$ cat config.mk
export PLATFORM = asap7
export DESIGN_NAME = mips_muldiv_unit_flat
export DESIGN_NICKNAME = d
export VERILOG_FILES = /design/src/rtl/mips_muldiv_unit_if.sv /design/src/rtl/mips_muldiv_unit.sv /design/src/flat_wrapper.sv
export SDC_FILE = /design/constraint.sdc
export NUM_CORES = 1
export LEC_CHECK = 0
export BUFFER_PORTS_ARGS = -buffer_cell BUFx2_ASAP7_75t_R
export CAP_MARGIN = 15
export CORE_MARGIN = 2.5
export CORE_UTILIZATION = 62
export CORNER = TC
export CTS_CLUSTER_DIAMETER = 10
export CTS_CLUSTER_SIZE = 25
export DETAILED_ROUTE_END_ITERATION = 10
export PLACE_DENSITY = 0.84
export SLEW_MARGIN = 20
export SYNTH_ARGS = -nofsm -noshare
export SYNTH_HDL_FRONTEND = slang
export SYNTH_SLANG_ARGS = --single-unit
$ cat constraint.sdc
# times in ps, capacitances in fF
create_clock -name clock__i -period 890 [get_ports clock__i]
set_input_delay 44.5 -clock clock__i [delete_from_list [all_inputs] [get_ports clock__i]]
set_output_delay 44.5 -clock clock__i [all_outputs]
set_load 5 [all_outputs]
$ cat src/rtl/mips_muldiv_unit_if.sv
// Request/response bundle between the EX stage and the multiply/divide unit.
// The core side drives the operation request and MTHI/MTLO writes; the unit
// returns the architectural HI/LO registers and its status flags.
interface mips_muldiv_unit_if #(
  parameter int WIDTH = 32
);
  logic             start__i;
  logic [1:0]       op__i;
  logic [WIDTH-1:0] dataA__i;
  logic [WIDTH-1:0] dataB__i;
  logic             cancel__i;
  logic             hiWrite__i;
  logic             loWrite__i;
  logic [WIDTH-1:0] mtData__i;
  logic [WIDTH-1:0] hi__o;
  logic [WIDTH-1:0] lo__o;
  logic             busy__o;
  logic             done__o;
  logic             divZero__o;

  modport master (
    output start__i, op__i, dataA__i, dataB__i, cancel__i,
    output hiWrite__i, loWrite__i, mtData__i,
    input  hi__o, lo__o, busy__o, done__o, divZero__o
  );

  modport slave (
    input  start__i, op__i, dataA__i, dataB__i, cancel__i,
    input  hiWrite__i, loWrite__i, mtData__i,
    output hi__o, lo__o, busy__o, done__o, divZero__o
  );
endinterface

$ cat src/rtl/mips_muldiv_unit.sv
// Iterative MIPS multiply/divide unit with architectural HI/LO registers.
// One shift-add (multiply) or restoring shift-subtract (divide) step per
// cycle for WIDTH cycles, then one sign-fixup cycle that commits HI/LO.
// Operands are reduced to magnitudes on entry; acc_q holds the upper half
// (partial product high / partial remainder) and qr_q the lower half
// (multiplier bits shifting out / dividend bits shifting out, quotient in).
module mips_muldiv_unit #(
  parameter int WIDTH     = 32,
  parameter bit SIGNED_EN = 1'b1
) (
  input logic             clock__i,
  input logic             reset_n__i,
  mips_muldiv_unit_if.slave bus
);

  localparam int               CNT_W = (WIDTH > 1) ? $clog2(WIDTH) : 1;
  localparam logic [CNT_W-1:0] CNT_LAST = CNT_W'(WIDTH - 1);
  localparam logic [WIDTH-1:0] ZERO_W = {WIDTH{1'b0}};
  localparam logic [WIDTH-1:0] ONES_W = {WIDTH{1'b1}};

  typedef enum logic [1:0] {
    ST_IDLE  = 2'd0,
    ST_RUN   = 2'd1,
    ST_FIXUP = 2'd2
  } state_e;

  state_e           state_q;
  logic [CNT_W-1:0] cnt_q;
  logic [WIDTH-1:0] acc_q;
  logic [WIDTH-1:0] qr_q;
  logic [WIDTH-1:0] opb_q;
  logic [WIDTH-1:0] hi_q;
  logic [WIDTH-1:0] lo_q;
  logic             is_div_q;
  logic             neg_a_q;
  logic             neg_b_q;
  logic             dz_q;
  logic             busy_q;
  logic             done_q;
  logic             dz_pulse_q;

  logic             is_signed_s;
  logic             neg_a_s;
  logic             neg_b_s;
  logic [WIDTH-1:0] mag_a_s;
  logic [WIDTH-1:0] mag_b_s;
  logic [WIDTH:0]   mul_sum_s;
  logic [WIDTH-1:0] step_acc_d;
  logic [WIDTH-1:0] step_qr_d;
  logic [WIDTH:0]   div_shift_s;
  logic [2*WIDTH-1:0] prod_s;
  logic [2*WIDTH-1:0] prod_neg_s;
  logic [WIDTH-1:0] fix_hi_d;
  logic [WIDTH-1:0] fix_lo_d;

  // Operand entry: decide signedness and reduce operands to magnitudes.
  always_comb begin
    is_signed_s = SIGNED_EN && !bus.op__i[0];
    neg_a_s     = is_signed_s && bus.dataA__i[WIDTH-1];
    neg_b_s     = is_signed_s && bus.dataB__i[WIDTH-1];
    if (neg_a_s) begin
      mag_a_s = ZERO_W - bus.dataA__i;
    end else begin
      mag_a_s = bus.dataA__i;
    end
    if (neg_b_s) begin
      mag_b_s = ZERO_W - bus.dataB__i;
    end else begin
      mag_b_s = bus.dataB__i;
    end
  end

  // One iteration: shift-add for multiply, restoring shift-subtract for divide.
  always_comb begin
    mul_sum_s   = {1'b0, acc_q};
    div_shift_s = {acc_q, qr_q[WIDTH-1]};
    step_acc_d  = acc_q;
    step_qr_d   = qr_q;
    if (is_div_q) begin
      // Remainder stays below the divisor, so the difference fits WIDTH bits.
      if (div_shift_s >= {1'b0, opb_q}) begin
        step_acc_d = div_shift_s[WIDTH-1:0] - opb_q;
        step_qr_d  = {qr_q[WIDTH-2:0], 1'b1};
      end else begin
        step_acc_d = div_shift_s[WIDTH-1:0];
        step_qr_d  = {qr_q[WIDTH-2:0], 1'b0};
      end
    end else begin
      if (qr_q[0]) begin
        mul_sum_s = {1'b0, acc_q} + {1'b0, opb_q};
      end else begin
        mul_sum_s = {1'b0, acc_q};
      end
      step_acc_d = mul_sum_s[WIDTH:1];
      step_qr_d  = {mul_sum_s[0], qr_q[WIDTH-1:1]};
    end
  end

  // Sign correction of the magnitude result; divide-by-zero gets fixed values.
  always_comb begin
    prod_s     = {acc_q, qr_q};
    prod_neg_s = {(2*WIDTH){1'b0}} - prod_s;
    fix_hi_d   = acc_q;
    fix_lo_d   = qr_q;
    if (is_div_q) begin
      // Remainder takes the dividend's sign; with a zero divisor the
      // remainder path has shifted the whole dividend magnitude into acc_q,
      // so re-signing it restores the dividend as latched.
      if (neg_a_q) begin
        fix_hi_d = ZERO_W - acc_q;
      end else begin
        fix_hi_d = acc_q;
      end
      if (dz_q) begin
        fix_lo_d = ONES_W;
      end else if (neg_a_q ^ neg_b_q) begin
        fix_lo_d = ZERO_W - qr_q;
      end else begin
        fix_lo_d = qr_q;
      end
    end else begin
      if (neg_a_q ^ neg_b_q) begin
        {fix_hi_d, fix_lo_d} = prod_neg_s;
      end else begin
        {fix_hi_d, fix_lo_d} = prod_s;
      end
    end
  end

  // Control FSM with datapath registers, HI/LO and registered status outputs.
  always_ff @(posedge clock__i or negedge reset_n__i) begin
    if (!reset_n__i) begin
      state_q    <= ST_IDLE;
      cnt_q      <= {CNT_W{1'b0}};
      acc_q      <= ZERO_W;
      qr_q       <= ZERO_W;
      opb_q      <= ZERO_W;
      hi_q       <= ZERO_W;
      lo_q       <= ZERO_W;
      is_div_q   <= 1'b0;
      neg_a_q    <= 1'b0;
      neg_b_q    <= 1'b0;
      dz_q       <= 1'b0;
      busy_q     <= 1'b0;
      done_q     <= 1'b0;
      dz_pulse_q <= 1'b0;
    end else begin
      done_q     <= 1'b0;
      dz_pulse_q <= 1'b0;
      case (state_q)
        ST_IDLE: begin
          if (bus.hiWrite__i) begin
            hi_q <= bus.mtData__i;
          end
          if (bus.loWrite__i) begin
            lo_q <= bus.mtData__i;
          end
          if (bus.start__i && !bus.cancel__i) begin
            state_q  <= ST_RUN;
            busy_q   <= 1'b1;
            cnt_q    <= {CNT_W{1'b0}};
            acc_q    <= ZERO_W;
            qr_q     <= mag_a_s;
            opb_q    <= mag_b_s;
            is_div_q <= bus.op__i[1];
            neg_a_q  <= neg_a_s;
            neg_b_q  <= neg_b_s;
            dz_q     <= bus.op__i[1] && (bus.dataB__i == ZERO_W);
          end
        end
        ST_RUN: begin
          if (bus.cancel__i) begin
            state_q <= ST_IDLE;
            busy_q  <= 1'b0;
            cnt_q   <= {CNT_W{1'b0}};
          end else begin
            acc_q <= step_acc_d;
            qr_q  <= step_qr_d;
            if (cnt_q == CNT_LAST) begin
              state_q <= ST_FIXUP;
              cnt_q   <= {CNT_W{1'b0}};
            end else begin
              cnt_q <= cnt_q + {{(CNT_W-1){1'b0}}, 1'b1};
            end
          end
        end
        ST_FIXUP: begin
          state_q <= ST_IDLE;
          busy_q  <= 1'b0;
          if (!bus.cancel__i) begin
            hi_q       <= fix_hi_d;
            lo_q       <= fix_lo_d;
            done_q     <= 1'b1;
            dz_pulse_q <= dz_q;
          end
        end
        default: begin
          state_q <= ST_IDLE;
          busy_q  <= 1'b0;
          cnt_q   <= {CNT_W{1'b0}};
        end
      endcase
    end
  end

  assign bus.hi__o      = hi_q;
  assign bus.lo__o      = lo_q;
  assign bus.busy__o    = busy_q;
  assign bus.done__o    = done_q;
  assign bus.divZero__o = dz_pulse_q;

endmodule
$ cat src/flat_wrapper.sv
// flat-port wrapper written by rule: the top's interface ports become plain ports
module mips_muldiv_unit_flat 
#(
  parameter int WIDTH     = 32,
  parameter bit SIGNED_EN = 1'b1
)
  (clock__i, reset_n__i, bus_start__i, bus_op__i, bus_dataA__i, bus_dataB__i, bus_cancel__i, bus_hiWrite__i, bus_loWrite__i, bus_mtData__i, bus_hi__o, bus_lo__o, bus_busy__o, bus_done__o, bus_divZero__o);
  mips_muldiv_unit_if #(.WIDTH(WIDTH)) bus_i ();
  input logic clock__i;
  input logic reset_n__i;
  input wire logic [$bits(bus_i.start__i)-1:0] bus_start__i;
  input wire logic [$bits(bus_i.op__i)-1:0] bus_op__i;
  input wire logic [$bits(bus_i.dataA__i)-1:0] bus_dataA__i;
  input wire logic [$bits(bus_i.dataB__i)-1:0] bus_dataB__i;
  input wire logic [$bits(bus_i.cancel__i)-1:0] bus_cancel__i;
  input wire logic [$bits(bus_i.hiWrite__i)-1:0] bus_hiWrite__i;
  input wire logic [$bits(bus_i.loWrite__i)-1:0] bus_loWrite__i;
  input wire logic [$bits(bus_i.mtData__i)-1:0] bus_mtData__i;
  output wire logic [$bits(bus_i.hi__o)-1:0] bus_hi__o;
  output wire logic [$bits(bus_i.lo__o)-1:0] bus_lo__o;
  output wire logic [$bits(bus_i.busy__o)-1:0] bus_busy__o;
  output wire logic [$bits(bus_i.done__o)-1:0] bus_done__o;
  output wire logic [$bits(bus_i.divZero__o)-1:0] bus_divZero__o;
  assign bus_i.start__i = bus_start__i;
  assign bus_i.op__i = bus_op__i;
  assign bus_i.dataA__i = bus_dataA__i;
  assign bus_i.dataB__i = bus_dataB__i;
  assign bus_i.cancel__i = bus_cancel__i;
  assign bus_i.hiWrite__i = bus_hiWrite__i;
  assign bus_i.loWrite__i = bus_loWrite__i;
  assign bus_i.mtData__i = bus_mtData__i;
  assign bus_hi__o = bus_i.hi__o;
  assign bus_lo__o = bus_i.lo__o;
  assign bus_busy__o = bus_i.busy__o;
  assign bus_done__o = bus_i.done__o;
  assign bus_divZero__o = bus_i.divZero__o;
  mips_muldiv_unit #(.WIDTH(WIDTH), .SIGNED_EN(SIGNED_EN)) u_core (.clock__i(clock__i), .reset_n__i(reset_n__i), .bus(bus_i));
endmodule
### Yosys cells after proc, flatten, opt, wreduce, memory -nomap -nowiden

Cells that the tools add are included.

| word-level totals | value |
|---|---|
| word-level logic and storage cells | 93 |
| input port bits | 104 |
| register bits after elaboration | 174 |
| output and inout port bits | 67 |

| cells by class | value |
|---|---|
| bitwise logic cells | 2 |
| reductions and logical operators | 17 |
| add/subtract/negate cells | 8 |
| multiplexer cells | 41 |
| equality and inequality tests | 10 |
| magnitude comparators | 1 |

Operators with widths:

| kind | number |
|---|---|
| $mux 32 | 20 |
| $pmux 32 s2 | 4 |
| $sub 1x32->32 const A | 4 |
| $sub 1x64->64 const A | 1 |
| $add 32x32->33 | 1 |
| $ge 33x32->1 | 1 |
| $mux 33 | 1 |
| $logic_not 32->1 | 1 |
| $sub 32x32->32 | 1 |
| $mux 5 | 3 |
| $pmux 5 s3 | 1 |
| $ne 2x2->1 const B | 5 |
| $reduce_and 3->1 | 3 |
| $reduce_and 2->1 | 4 |
| $mux 1 | 7 |
| $mux 2 | 3 |
| $add 5x1->5 const B | 1 |
| $eq 5x5->1 const B | 1 |
| $logic_and 1x1->1 | 4 |
| $pmux 2 s2 | 1 |
| $reduce_bool 2->1 | 2 |
| $ne 3x2->1 const B | 1 |
| $eq 2x1->1 const B | 1 |
| $eq 2x2->1 const B | 1 |
| 6 further kinds | 7 |

### Depth between registers and ports, before layout

Gate-level depths: netlist of run 1.

| depth | value |
|---|---|
| depth in word-level cells | 6 |
| gate-level depth with buffers | 14 |
| mapped depth without buffers | 13 |

### Worst setup path after synthesis of run 1

No wires, ideal clock.

| timing | value |
|---|---|
| kind | input -> register |
| start | input port bus_dataA__i[4] |
| end | register u_core.qr_q[30] |
| data required time | 868.6 ps |
| arrival time | 494.7 ps |
| cell stages on the path | 11 |
| buffers on the path | 0 |
| slack | 373.8 ps |
| setup time | 21.4 ps |
| path through | OR5x1 -> OR5x1 -> OR4x1 -> OR3x1 -> OR3x1 -> OR3x1 -> OR5x1 -> OR2x2 -> OA21x2 -> XOR2x2 -> AO221x1 |

| on the way | value |
|---|---|
| word-level cells in the longest chain between the ends | 4 |

RTL lines:

| item | line | text |
|---|---|---|
| start, declared | flat_wrapper.sv:13 | `input wire logic [$bits(bus_i.dataA__i)-1:0] bus_dataA__i;` |
| $sub 1x32->32 | mips_muldiv_unit.sv:62 | `mag_a_s = ZERO_W - bus.dataA__i;` |
| $mux 32 | mips_muldiv_unit.sv:61 | `if (neg_a_s) begin` |
| $mux 32 | mips_muldiv_unit.sv:158 | `if (bus.start__i && !bus.cancel__i) begin` |
| $pmux 32 s2 | mips_muldiv_unit.sv:150 | `case (state_q)` |
| end signal, assigned | mips_muldiv_unit.sv:163 | `qr_q <= mag_a_s;` |
| end signal, assigned | mips_muldiv_unit.sv:178 | `qr_q <= step_qr_d;` |
| end, declared | mips_muldiv_unit.sv:30 | `logic [WIDTH-1:0] qr_q;` |

Every way passes these cells. The select of a mux whose other input is x is not followed.
A chain may end at the register's enable or synchronous reset.

### Worst setup path in the final report of run 1

| timing | value |
|---|---|
| start | register u_core.acc_q[14] |
| end | register u_core.acc_q[2] |

| on the way | value |
|---|---|
| word-level cells in the longest chain between the ends | 5 |

RTL lines:

| item | line | text |
|---|---|---|
| start, declared | mips_muldiv_unit.sv:29 | `logic [WIDTH-1:0] acc_q;` |
| start signal, assigned | mips_muldiv_unit.sv:177 | `acc_q <= step_acc_d;` |
| $ge 33x32->1 | mips_muldiv_unit.sv:81 | `if (div_shift_s >= {1'b0, opb_q}) begin` |
| $mux 32 | mips_muldiv_unit.sv:81 |  |
| $mux 32 | mips_muldiv_unit.sv:79 | `if (is_div_q) begin` |
| $mux 32 | mips_muldiv_unit.sv:172 | `if (bus.cancel__i) begin` |
| $pmux 32 s2 | mips_muldiv_unit.sv:150 |  |

Every way passes these cells. The select of a mux whose other input is x is not followed.

==> qor.yml, run 1 <==
coreArea_um2: 426
cts_tree: "built"
first_pass_iters: 5
routed_wl_um: 7410
tightest_slew_ps: 246
dr_wl_m3_um: 3410
synthFlopType: "DFFASRHQNx1"
worstSkewPairLatency_ps: 100
max_slew_margin_pct: 23.0
finalHoldViolCount: 0
avgViaCountPerCell: 8.53
drv_cap: 0
setup_tns_ps: 0
design.portCount: 171
grt_max_degree: 99
start_kind: "register"
synth_seq_area_share_pct: 24.5
critPathMaxFanout: 28
synthTopCellsByArea: "DFFASRHQNx1 25%, XNOR2x2 13%, AO21x1 8.0%, OA21x2 6.5%, AND2x2 5.4%"
whs_path_depth: 5
start_util_pct: 63.2
synth.most_common_cell: "AO21x1"
setup_viol: 0
drc_errors: 0
final_cells: 2627
synth_area_um2: 269
grt_usage_pct: 12.8
cts_buffers: 17
avgSynthCellArea_um2: 0.124
diodes: 0
fillers: 2238
clock_sinks: 174
post-place-cells: 2509
clk_pin_slew_ps: 19
skew_ps: 10.1
dpl.hpwl_um: 5590
synth_top_area_share_pct: 24.5
hold_path_startpoint: "bus_dataB__i[27]"
power_density_nw_per_um2: 6500
final-seq-area_um2: 66.0
vias: 22400
ant_nets: 0
port_buffers: 170
ys_ff_latch: 174
period_needed_ps: 601
grt_overflow_total: 0
slew_viol_final: 0
rows: 76
cts_hold_buffers: 78
yosysTopAreaCell: "DFFASRHQNx1"
drt-m2-wl_um: 2340
rrSetupSlack_ps: 289
fin_crit_sh_pct: 67.5
nets: 2568
fp.dieW_um: 25.8
outcome: "complete, no violations"
drive_gt1_share_pct: 46.1
rsz0062_at_grt: "no"
fin_ws_ps: 289
wl_m4_um: 1440
cp-end-kind: "register"
min_path_type: "in2reg"
min_to: "u_core.opb_q[27]$_DFFE_PN0P_"
dieArea_um2: 667
worstSetupPathType: "reg2reg"
area_delta_synth_final_pct: 9.77
power_leakage_nw: 223
synthArstFlopShare_pct: 100
reg2reg_to: "u_core.acc_q[2]$_DFFE_PN0P_"
die_y_um: 25.8
synth_cell_types: 38
root_buffer: "BUFx4"
synth_warnings: 1
max-vdd-ir-drop_mv: 2.35
grt_pass1_wl_um: 10900
syn_inst: 2167
ff2ff_path_depth: 12
multi_input_area_um2: 183
required_ps: 979
place_ws_ps: 314
cp.arrival_ps: 690
fmax_mhz: 1660
drtIter0Drc: 698
drt-wirelength-per-cell_um: 2.82
r2r_start: "u_core.acc_q[14]$_DFFE_PN0P_"
grt_pass1_vias: 18900
gp_congestion: 0.653
cts_buffer_depth: 2
h-tree-depth: 4
netlist_top_cells_count: "247 x AO21x1, 217 x XNOR2x2, 189 x INVx1, 174 x DFFASRHQNx1, 170 x OA21x2"
cts_setup_buffers: 0
power.total_w: 0.00192
## logic make-up (layout without fill, tap and decap cells)
family                     after synthesis  count (layout)  share of synthesized area (%)
other                                    1             174                         0.0163
xor gates and xnor gates               286             286                           17.1
AOI/OAI and AO/OA                      648             648                           26.1
buffers and inverters                  352             487                           7.50
adders and majority gates               55              55                           2.74
and+or+nand+nor                        651             651                           22.1
DFF                                    174             174                           24.5
## worst max-delay path, stage by stage, from the launching register on
cell and delay [ps]:
DFFASRHQNx1 117, XNOR2x2 61, AND2x2 30, AO32x1 35, AO221x1 32, AO21x1 23, AO21x1 26, AO21x1 27
AO21x1 57, BUFx3 54, AND2x2 42, XNOR2x2 25, AO222x2 41
## stage by stage
stage | utilization, % | cell area (um^2) | hold slack, ps
after floorplan | - | 276 | 23.3
after global placement | 66.3 | 282 | 58.5
after detailed placement | 66.3 | 282 | 59.9
after CTS | 69.2 | 294 | 0.792
after global routing | 69.3 | 295 | 0.557
final | 69.3 | 295 | 4.69
## layout by cell type (no fill, tap or decap), types with 18 or more instances in the layout
cell type and instances:
MAJx2 53, OAI21x1 26, OR3x1 70, AND4x1 46, OR2x2 54, NAND2x1 105, OA21x2 170, OR4x1 24
AND2x2 165, BUFx2 253, INVx1 188, AND3x1 75, DFFASRHQNx1 174, OA211x2 69, AO221x1 29, AOI21x1 23
AO21x1 247, XNOR2x2 217, XOR2x2 69, AND5x1 18, NOR2x1 79, TIEHIx1 174
## power breakdown
| group | switching [W] | leakage [nW] | total (W) | internal (W) |
|---|---|---|---|---|
| registers | 0.000152 | 30.0 | 0.000425 | 0.000272 |
| logic | 0.000577 | 186 | 0.00129 | 0.000709 |
| clock network | 0.000110 | 7.63 | 0.000207 | 0.0000964 |
| total | 0.000840 | 223 | 0.00192 | 0.00108 |
## registers in the layout (all words and copies together) (netlist names)
| name | flops |
|---|---|
| u_core.bus.done__o | 1 |
| u_core.acc_q | 32 |
| u_core.bus.hi__o | 32 |
| u_core.is_div_q | 1 |
| u_core.cnt_q | 5 |
| u_core.dz_q | 1 |
| u_core.bus.busy__o | 1 |
| u_core.neg_b_q | 1 |
| u_core.qr_q | 32 |
| u_core.opb_q | 32 |
| u_core.bus.divZero__o | 1 |
| u_core.bus.lo__o | 32 |
| u_core.neg_a_q | 1 |
| u_core.state_q | 2 |
## worst max path at each step
stage	from	to	slack (ps)	cells past startpoint
after floorplan	bus_dataA__i[4]	u_core.qr_q[30]$_DFFE_PN0P_	374	11
after global placement	u_core.acc_q[14]$_DFFE_PN0P_	u_core.acc_q[2]$_DFFE_PN0P_	322	12
after CTS	u_core.acc_q[14]$_DFFE_PN0P_	u_core.acc_q[9]$_DFFE_PN0P_	306	12
after global routing	u_core.acc_q[1]$_DFFE_PN0P_	u_core.acc_q[2]$_DFFE_PN0P_	279	12
final	u_core.acc_q[14]$_DFFE_PN0P_	u_core.acc_q[2]$_DFFE_PN0P_	289	12
after detailed placement	u_core.acc_q[14]$_DFFE_PN0P_	u_core.acc_q[2]$_DFFE_PN0P_	314	12
## cell type report
type                    instances  share of cell area (%)
repair buffers                266                    6.74
inverters                     189                    2.81
well taps                     152                    1.50
tie cells                     174                    2.58
clock buffers                  19                    1.24
clock inverters                13                   0.880
multi-input cells            1640                    61.9
flip-flops and latches        174                    22.4
## layer usage
layer / track usage [%] / vias to the layer above / share of wire (%)
M4: 6.17 / 202 / 19
M1: - / 7905 / -
M3: 24.2 / 2303 / 46
M7: 0 / - / 0
M5: 2.65 / 10 / 2.8
M2: 29.5 / 12000 / 32
M6: 0 / 0 / 0.068
(Power assumes the default switching activity.)
==> inputs of run 2 (changes only) <==
==> constraint.sdc (replaced) <==
# times in ps, capacitances in fF
create_clock -name clock__i -period 560 [get_ports clock__i]
set_input_delay 28 -clock clock__i [delete_from_list [all_inputs] [get_ports clock__i]]
set_output_delay 28 -clock clock__i [all_outputs]
set_load 5 [all_outputs]
==> run 2 against run 1 <==
Net effect:
- sequential share of layout area fell by 0.78 points
- critical path depth did not move
- routed wire length rose by 1.2%
- flip-flop and latch count did not move
- power rose by 61%
- clock power rose by 53%
- worst setup slack got worse by 270 ps
- combinational power rose by 72%
- largest power group unchanged
==> qor.yml, run 2 (synthesis results as in run 1) <==
slew_viol_final: 0
post-place-cells: 2584
p_int_w: 0.00177
worstSkewPairLatency_ps: 93
grt_use_m4_pct: 4.60
power_leakage_nw: 237
start_kind: "register"
grt_max_degree: 102
hold_path_startpoint: "bus_dataA__i[21]"
gp_congestion: 0.639
cts_buffer_depth: 2
drv_cap: 0
finalHoldViolCount: 0
fin_crit_sh_pct: 95.9
drtIter0Drc: 680
drt-wirelength-per-cell_um: 2.72
h-tree-depth: 4
rows: 76
rrSetupSlack_ps: 23
whs_ps: 5.12
setup_viol: 0
reg2reg_to: "u_core.acc_q[2]$_DFFE_PN0P_"
required_ps: 641
drc_errors: 0
drive_gt1_share_pct: 48.8
multi_input_area_um2: 183
fin_util_pct: 71.8
top_usage_layer: "M2"
dieArea_um2: 667
ff2ff_path_depth: 12
first_pass_iters: 6
rsz0062_at_grt: "no"
cts_buffers: 17
max_slew_margin_pct: 24.1
outcome: "complete, no violations"
worstSetupPathType: "reg2reg"
swShare_pct: 42.8
max-vdd-ir-drop_mv: 3.98
routed_wl_um: 7500
diodes: 0
dpl.hpwl_um: 5670
port_buffers: 170
cts_setup_buffers: 0
grt_pass1_wl_um: 11200
critPathMaxFanout: 36
die_y_um: 25.8
final-seq-area_um2: 66.0
combPwrFrac_pct: 71.6
setup_tns_ps: 0
nets: 2698
pwr-share-clk_pct: 10.2
grt_pass1_vias: 19700
design.portCount: 171
grt_overflow_total: 0
vias: 22900
period_needed_ps: 537
p_sw_w: 0.00132
ant_nets: 0
tightest_slew_ps: 243
use_m2_pct: 30.6
power_density_nw_per_um2: 10100
clk_pin_slew_ps: 19
min_to: "u_core.qr_q[22]$_DFFE_PN0P_"
cp-end-kind: "register"
coreArea_um2: 426
clock_sinks: 174
whs_path_depth: 5
layout_commonest_cell: "BUFx2"
grt_usage_pct: 13.0
mostFrequentLayoutCells: "309 x BUFx2, 247 x AO21x1, 217 x XNOR2x2, 188 x INVx1"
fillers: 2159
fmax_mhz: 1860
skew_ps: 8.34
r2r_start: "u_core.acc_q[8]$_DFFE_PN0P_"
grt_use_m3_pct: 25.5
min_path_type: "in2reg"
avgViaCountPerCell: 8.29
fp.dieW_um: 25.8
start_util_pct: 63.2
area_delta_synth_final_pct: 13.7
root_buffer: "BUFx4"
cts_tree: "built"
p_seq_share_pct: 18.1
cp.arrival_ps: 618
final_cells: 2757
-- run 2: changes by cell type in the layout (fill, tap and decap cells not counted), sizes merged --
cell	delta
BUF	+131
INV	-1
-- run 2: stage by stage --
step                cell area (um^2)  power, W  setup slack, ps
floorplan                        276   0.00243             60.3
global placement                 289   0.00270             12.4
detailed placement               289   0.00273             9.04
CTS                              305   0.00306             48.8
global route                     306   0.00318             19.3
finish                           306   0.00309             22.7
-- run 2: final cells by class --
type,count,share of cell area [%]
well taps,152,1.45
clock buffers,20,1.29
repair buffers,396,10.0
multi-input cells,1640,59.7
clock inverters,12,0.730
inverters,189,2.71
tie cells,174,2.49
flip-flops and latches,174,21.6
-- run 2: layer usage --
metal  share of wire (%)  wire (um)
M2                    33       2440
M3                    47       3520
M4                    18       1320
M5                   2.8        207
M6                 0.067          5
M7                     0          0
-- run 2: how the worst max path moves through the flow --
stage / startpoint / endpoint / slack, ps / cells after the start
6_report: u_core.acc_q[8]$_DFFE_PN0P_ / u_core.acc_q[2]$_DFFE_PN0P_ / 23 / 12
5_1_grt: u_core.acc_q[8]$_DFFE_PN0P_ / u_core.acc_q[2]$_DFFE_PN0P_ / 19 / 12
4_1_cts: u_core.acc_q[2]$_DFFE_PN0P_ / u_core.acc_q[8]$_DFFE_PN0P_ / 49 / 12
3_5_place_dp: bus_dataB__i[0] / u_core.opb_q[30]$_DFFE_PN0P_ / 9 / 12
3_3_place_gp: bus_dataB__i[0] / u_core.opb_q[30]$_DFFE_PN0P_ / 12 / 12
2_1_floorplan: bus_dataA__i[4] / u_core.qr_q[30]$_DFFE_PN0P_ / 60 / 11
-- run 2: worst max-delay path, cell delays in order, from the launching register on --
cell and delay [ps]:
DFFASRHQNx1 85, INVx1 32, OA211x2 50, OR2x2 28
AO221x1 44, AO21x1 27, AO21x1 27, AO21x1 28
AO21x1 38, BUFx6f 33, AND2x2 42, XNOR2x2 26
AO222x2 41
-- run 2: power groups by stage --
stage / logic (W) / registers (W) / clock network (W)
floorplan: 0.00192 / 0.000511 / 0
global placement: 0.00214 / 0.000561 / 0
detailed placement: 0.00216 / 0.000564 / 0
CTS: 0.00219 / 0.000557 / 0.000316
global route: 0.00228 / 0.000566 / 0.000328
finish: 0.00222 / 0.000561 / 0.000317
-- run 2: repair_timing --
item,in CTS,in global routing
hold buffers,135,6
hold endpoints to repair,179,29
setup endpoints to repair,0,0
==> inputs of run 3 (changes only) <==
--- a/config.mk
+++ b/config.mk
@@ -5,7 +5,7 @@
 export SDC_FILE = /design/constraint.sdc
 export NUM_CORES = 1
 export LEC_CHECK = 0
-export BUFFER_PORTS_ARGS = -buffer_cell BUFx2_ASAP7_75t_R
+export BUFFER_PORTS_ARGS = -buffer_cell BUFx4_ASAP7_75t_R
 export CAP_MARGIN = 15
 export CORE_MARGIN = 2.5
 export CORE_UTILIZATION = 62
==> constraint.sdc (replaced) <==
# times in ps, capacitances in fF
create_clock -name clock__i -period 560 [get_ports clock__i]
set_input_delay 28 -clock clock__i [delete_from_list [all_inputs] [get_ports clock__i]]
set_output_delay 28 -clock clock__i [all_outputs]
set_load 1 [all_outputs]
==> run 3 against run 2 <==
Net effect:
- sequential power is essentially flat
- routed wire length grew 0.28%
- critical path depth is the same
- critical endpoint is now u_core.acc_q[4]$_DFFE_PN0P_
- largest power group unchanged
==> qor.yml, run 3 (synthesis results as in run 1) <==
start_kind: "register"
grt_pass1_wl_um: 11100
p_sw_w: 0.00130
tightest_slew_ps: 227
rrSetupSlack_ps: 40
critPathMaxFanout: 26
swShare_pct: 42.1
layout_commonest_cell: "AO21x1"
avgViaCountPerCell: 8.33
crit_top_cell: "AO21x1"
fin_util_pct: 72.7
design.portCount: 171
p_seq_share_pct: 18.2
slew_viol_final: 0
coreArea_um2: 426
power_leakage_nw: 246
drive_gt1_share_pct: 48.6
dr_wl_m3_um: 3520
whs_ps: 4.46
grt_overflow_total: 0
cts_hold_buffers: 114
crit_family: "compound AO/OA/AOI/OAI gates"
ff2ff_path_depth: 12
r2r_start: "u_core.acc_q[2]$_DFFE_PN0P_"
drv_cap: 0
fin_ws_ps: 40.2
fp.dieW_um: 25.8
design_area_um2: 310
gp_congestion: 0.644
cp-end-kind: "register"
cts_setup_buffers: 0
crit_end: "u_core.acc_q[4]$_DFFE_PN0P_"
max-vdd-ir-drop_mv: 4.24
vias: 22900
drtIter0Drc: 644
crit_chain: "XOR2x2 -> AO221x1 -> AO221x1 -> AND4x1 -> NOR2x1 -> AO21x1 -> AO21x1 -> AO21x1 -> BUFx3 -> AND2x2 -> XNOR2x2 -> AO222x2"
h-tree-depth: 4
outcome: "complete, no violations"
fin_crit_sh_pct: 92.8
skew_ps: 7.31
rows: 76
grt_usage_pct: 12.9
dieArea_um2: 667
dpl.hpwl_um: 5710
cts_buffer_depth: 2
root_buffer: "BUFx4"
cp.depth: 12
min_path_type: "in2reg"
finalHoldViolCount: 0
cpPeakStageDelay_ps: 91
start_util_pct: 63.2
routed_wl_um: 7520
crit_buf_inv: 1
first_pass_iters: 4
max_slew_margin_pct: 28.9
clock_sinks: 174
drc_errors: 0
grt_max_degree: 138
combPwrFrac_pct: 71.6
p_int_w: 0.00178
worstSkewPairLatency_ps: 92
period_needed_ps: 520
fillers: 2144
drt-wirelength-per-cell_um: 2.74
worstSetupPathType: "reg2reg"
pwr-share-clk_pct: 10.3
nets: 2689
cp.arrival_ps: 602
wl_m4_um: 1310
required_ps: 642
cts_tree: "built"
cts_buffers: 17
clk_pin_slew_ps: 20
port_buffers: 170
ant_nets: 0
power_density_nw_per_um2: 9940
reg2reg_to: "u_core.acc_q[4]$_DFFE_PN0P_"
setup_viol: 0
critPathLaunch: "u_core.acc_q[2]$_DFFE_PN0P_"
area_delta_synth_final_pct: 15.2
setup_tns_ps: 0
place_ws_ps: 15.1
ctsResizeCount: 0
slowest_stage: "DFFASRHQNx1"
grt_pass1_vias: 19800
diodes: 0
drt-m2-wl_um: 2460
die_y_um: 25.8
mostFrequentLayoutCells: "247 x AO21x1, 217 x XNOR2x2, 188 x INVx1, 174 x DFFASRHQNx1, 174 x TIEHIx1"
fmax_mhz: 1920
rsz0062_at_grt: "no"
dpl_cell_area_um2: 294
-- run 3: cell count changes in the layout (fill, tap and decap cells not counted), moves of 2 or more --
cell and delta:
BUFx4 +169, BUFx8 -2, INVx3 -4, BUFx3 +5
BUFx6f -2, BUFx2 -181, CKINVDCx6p67 -2, INVx6 +6
-- run 3: layout make-up --
type | count | area (um^2) | share of cell area (%)
multi-input cells | 1640 | 183 | 59.0
repair buffers | 387 | 35.0 | 11.3
clock inverters | 13 | 2.10 | 0.678
flip-flops and latches | 174 | 66.0 | 21.3
well taps | 152 | 4.43 | 1.43
tie cells | 174 | 7.61 | 2.46
clock buffers | 18 | 3.57 | 1.15
inverters | 189 | 8.28 | 2.68
-- run 3: worst register-to-register path: stages (launching register included) --
cell         delay (ps)
DFFASRHQNx1          91
XOR2x2               48
AO221x1              32
AO221x1              36
AND4x1               26
NOR2x1               33
AO21x1               31
AO21x1               26
AO21x1               25
BUFx3                44
AND2x2               45
XNOR2x2              34
AO222x2              41
-- run 3: worst min path at each step --
stage / slack (ps) / end / depth (start not counted) / startpoint
global route: 0.02 / u_core.qr_q[22]$_DFFE_PN0P_ / 4 / bus_dataA__i[22]
floorplan: 7 / u_core.acc_q[0]$_DFFE_PN0P_ / 0 / reset_n__i
detailed placement: 43 / u_core.opb_q[25]$_DFFE_PN0P_ / 1 / reset_n__i
finish: 4 / u_core.bus.lo__o[28]$_DFFE_PN0P_ / 4 / bus_mtData__i[28]
global placement: 41 / u_core.opb_q[25]$_DFFE_PN0P_ / 1 / reset_n__i
CTS: 0.02 / u_core.bus.lo__o[12]$_DFFE_PN0P_ / 4 / bus_mtData__i[12]
-- run 3: per-stage QoR --
step	cells	total power, W
final	2747	0.00308
after CTS	2732	0.00304
after detailed placement	2587	0.00271
after floorplan	2340	0.00239
after global placement	2587	0.00269
after global routing	2747	0.00316
-- run 3: layer usage --
metal / track usage [%] / share of wire, % / vias to the layer above
M7: 0 / 0 / -
M4: 4.02 / 17 / 202
M6: 0 / 0.080 / 0
M5: 2.83 / 2.9 / 12
M2: 30.9 / 33 / 12300
M3: 25.1 / 47 / 2271
M1: - / - / 8146
-- run 3: power groups by stage --
stage               Combinational [W]  Clock, W  Sequential (W)
floorplan                     0.00188         0        0.000511
global placement              0.00213         0        0.000561
detailed placement            0.00215         0        0.000563
CTS                           0.00217  0.000316        0.000555
global route                  0.00227  0.000327        0.000564
finish                        0.00220  0.000317        0.000559
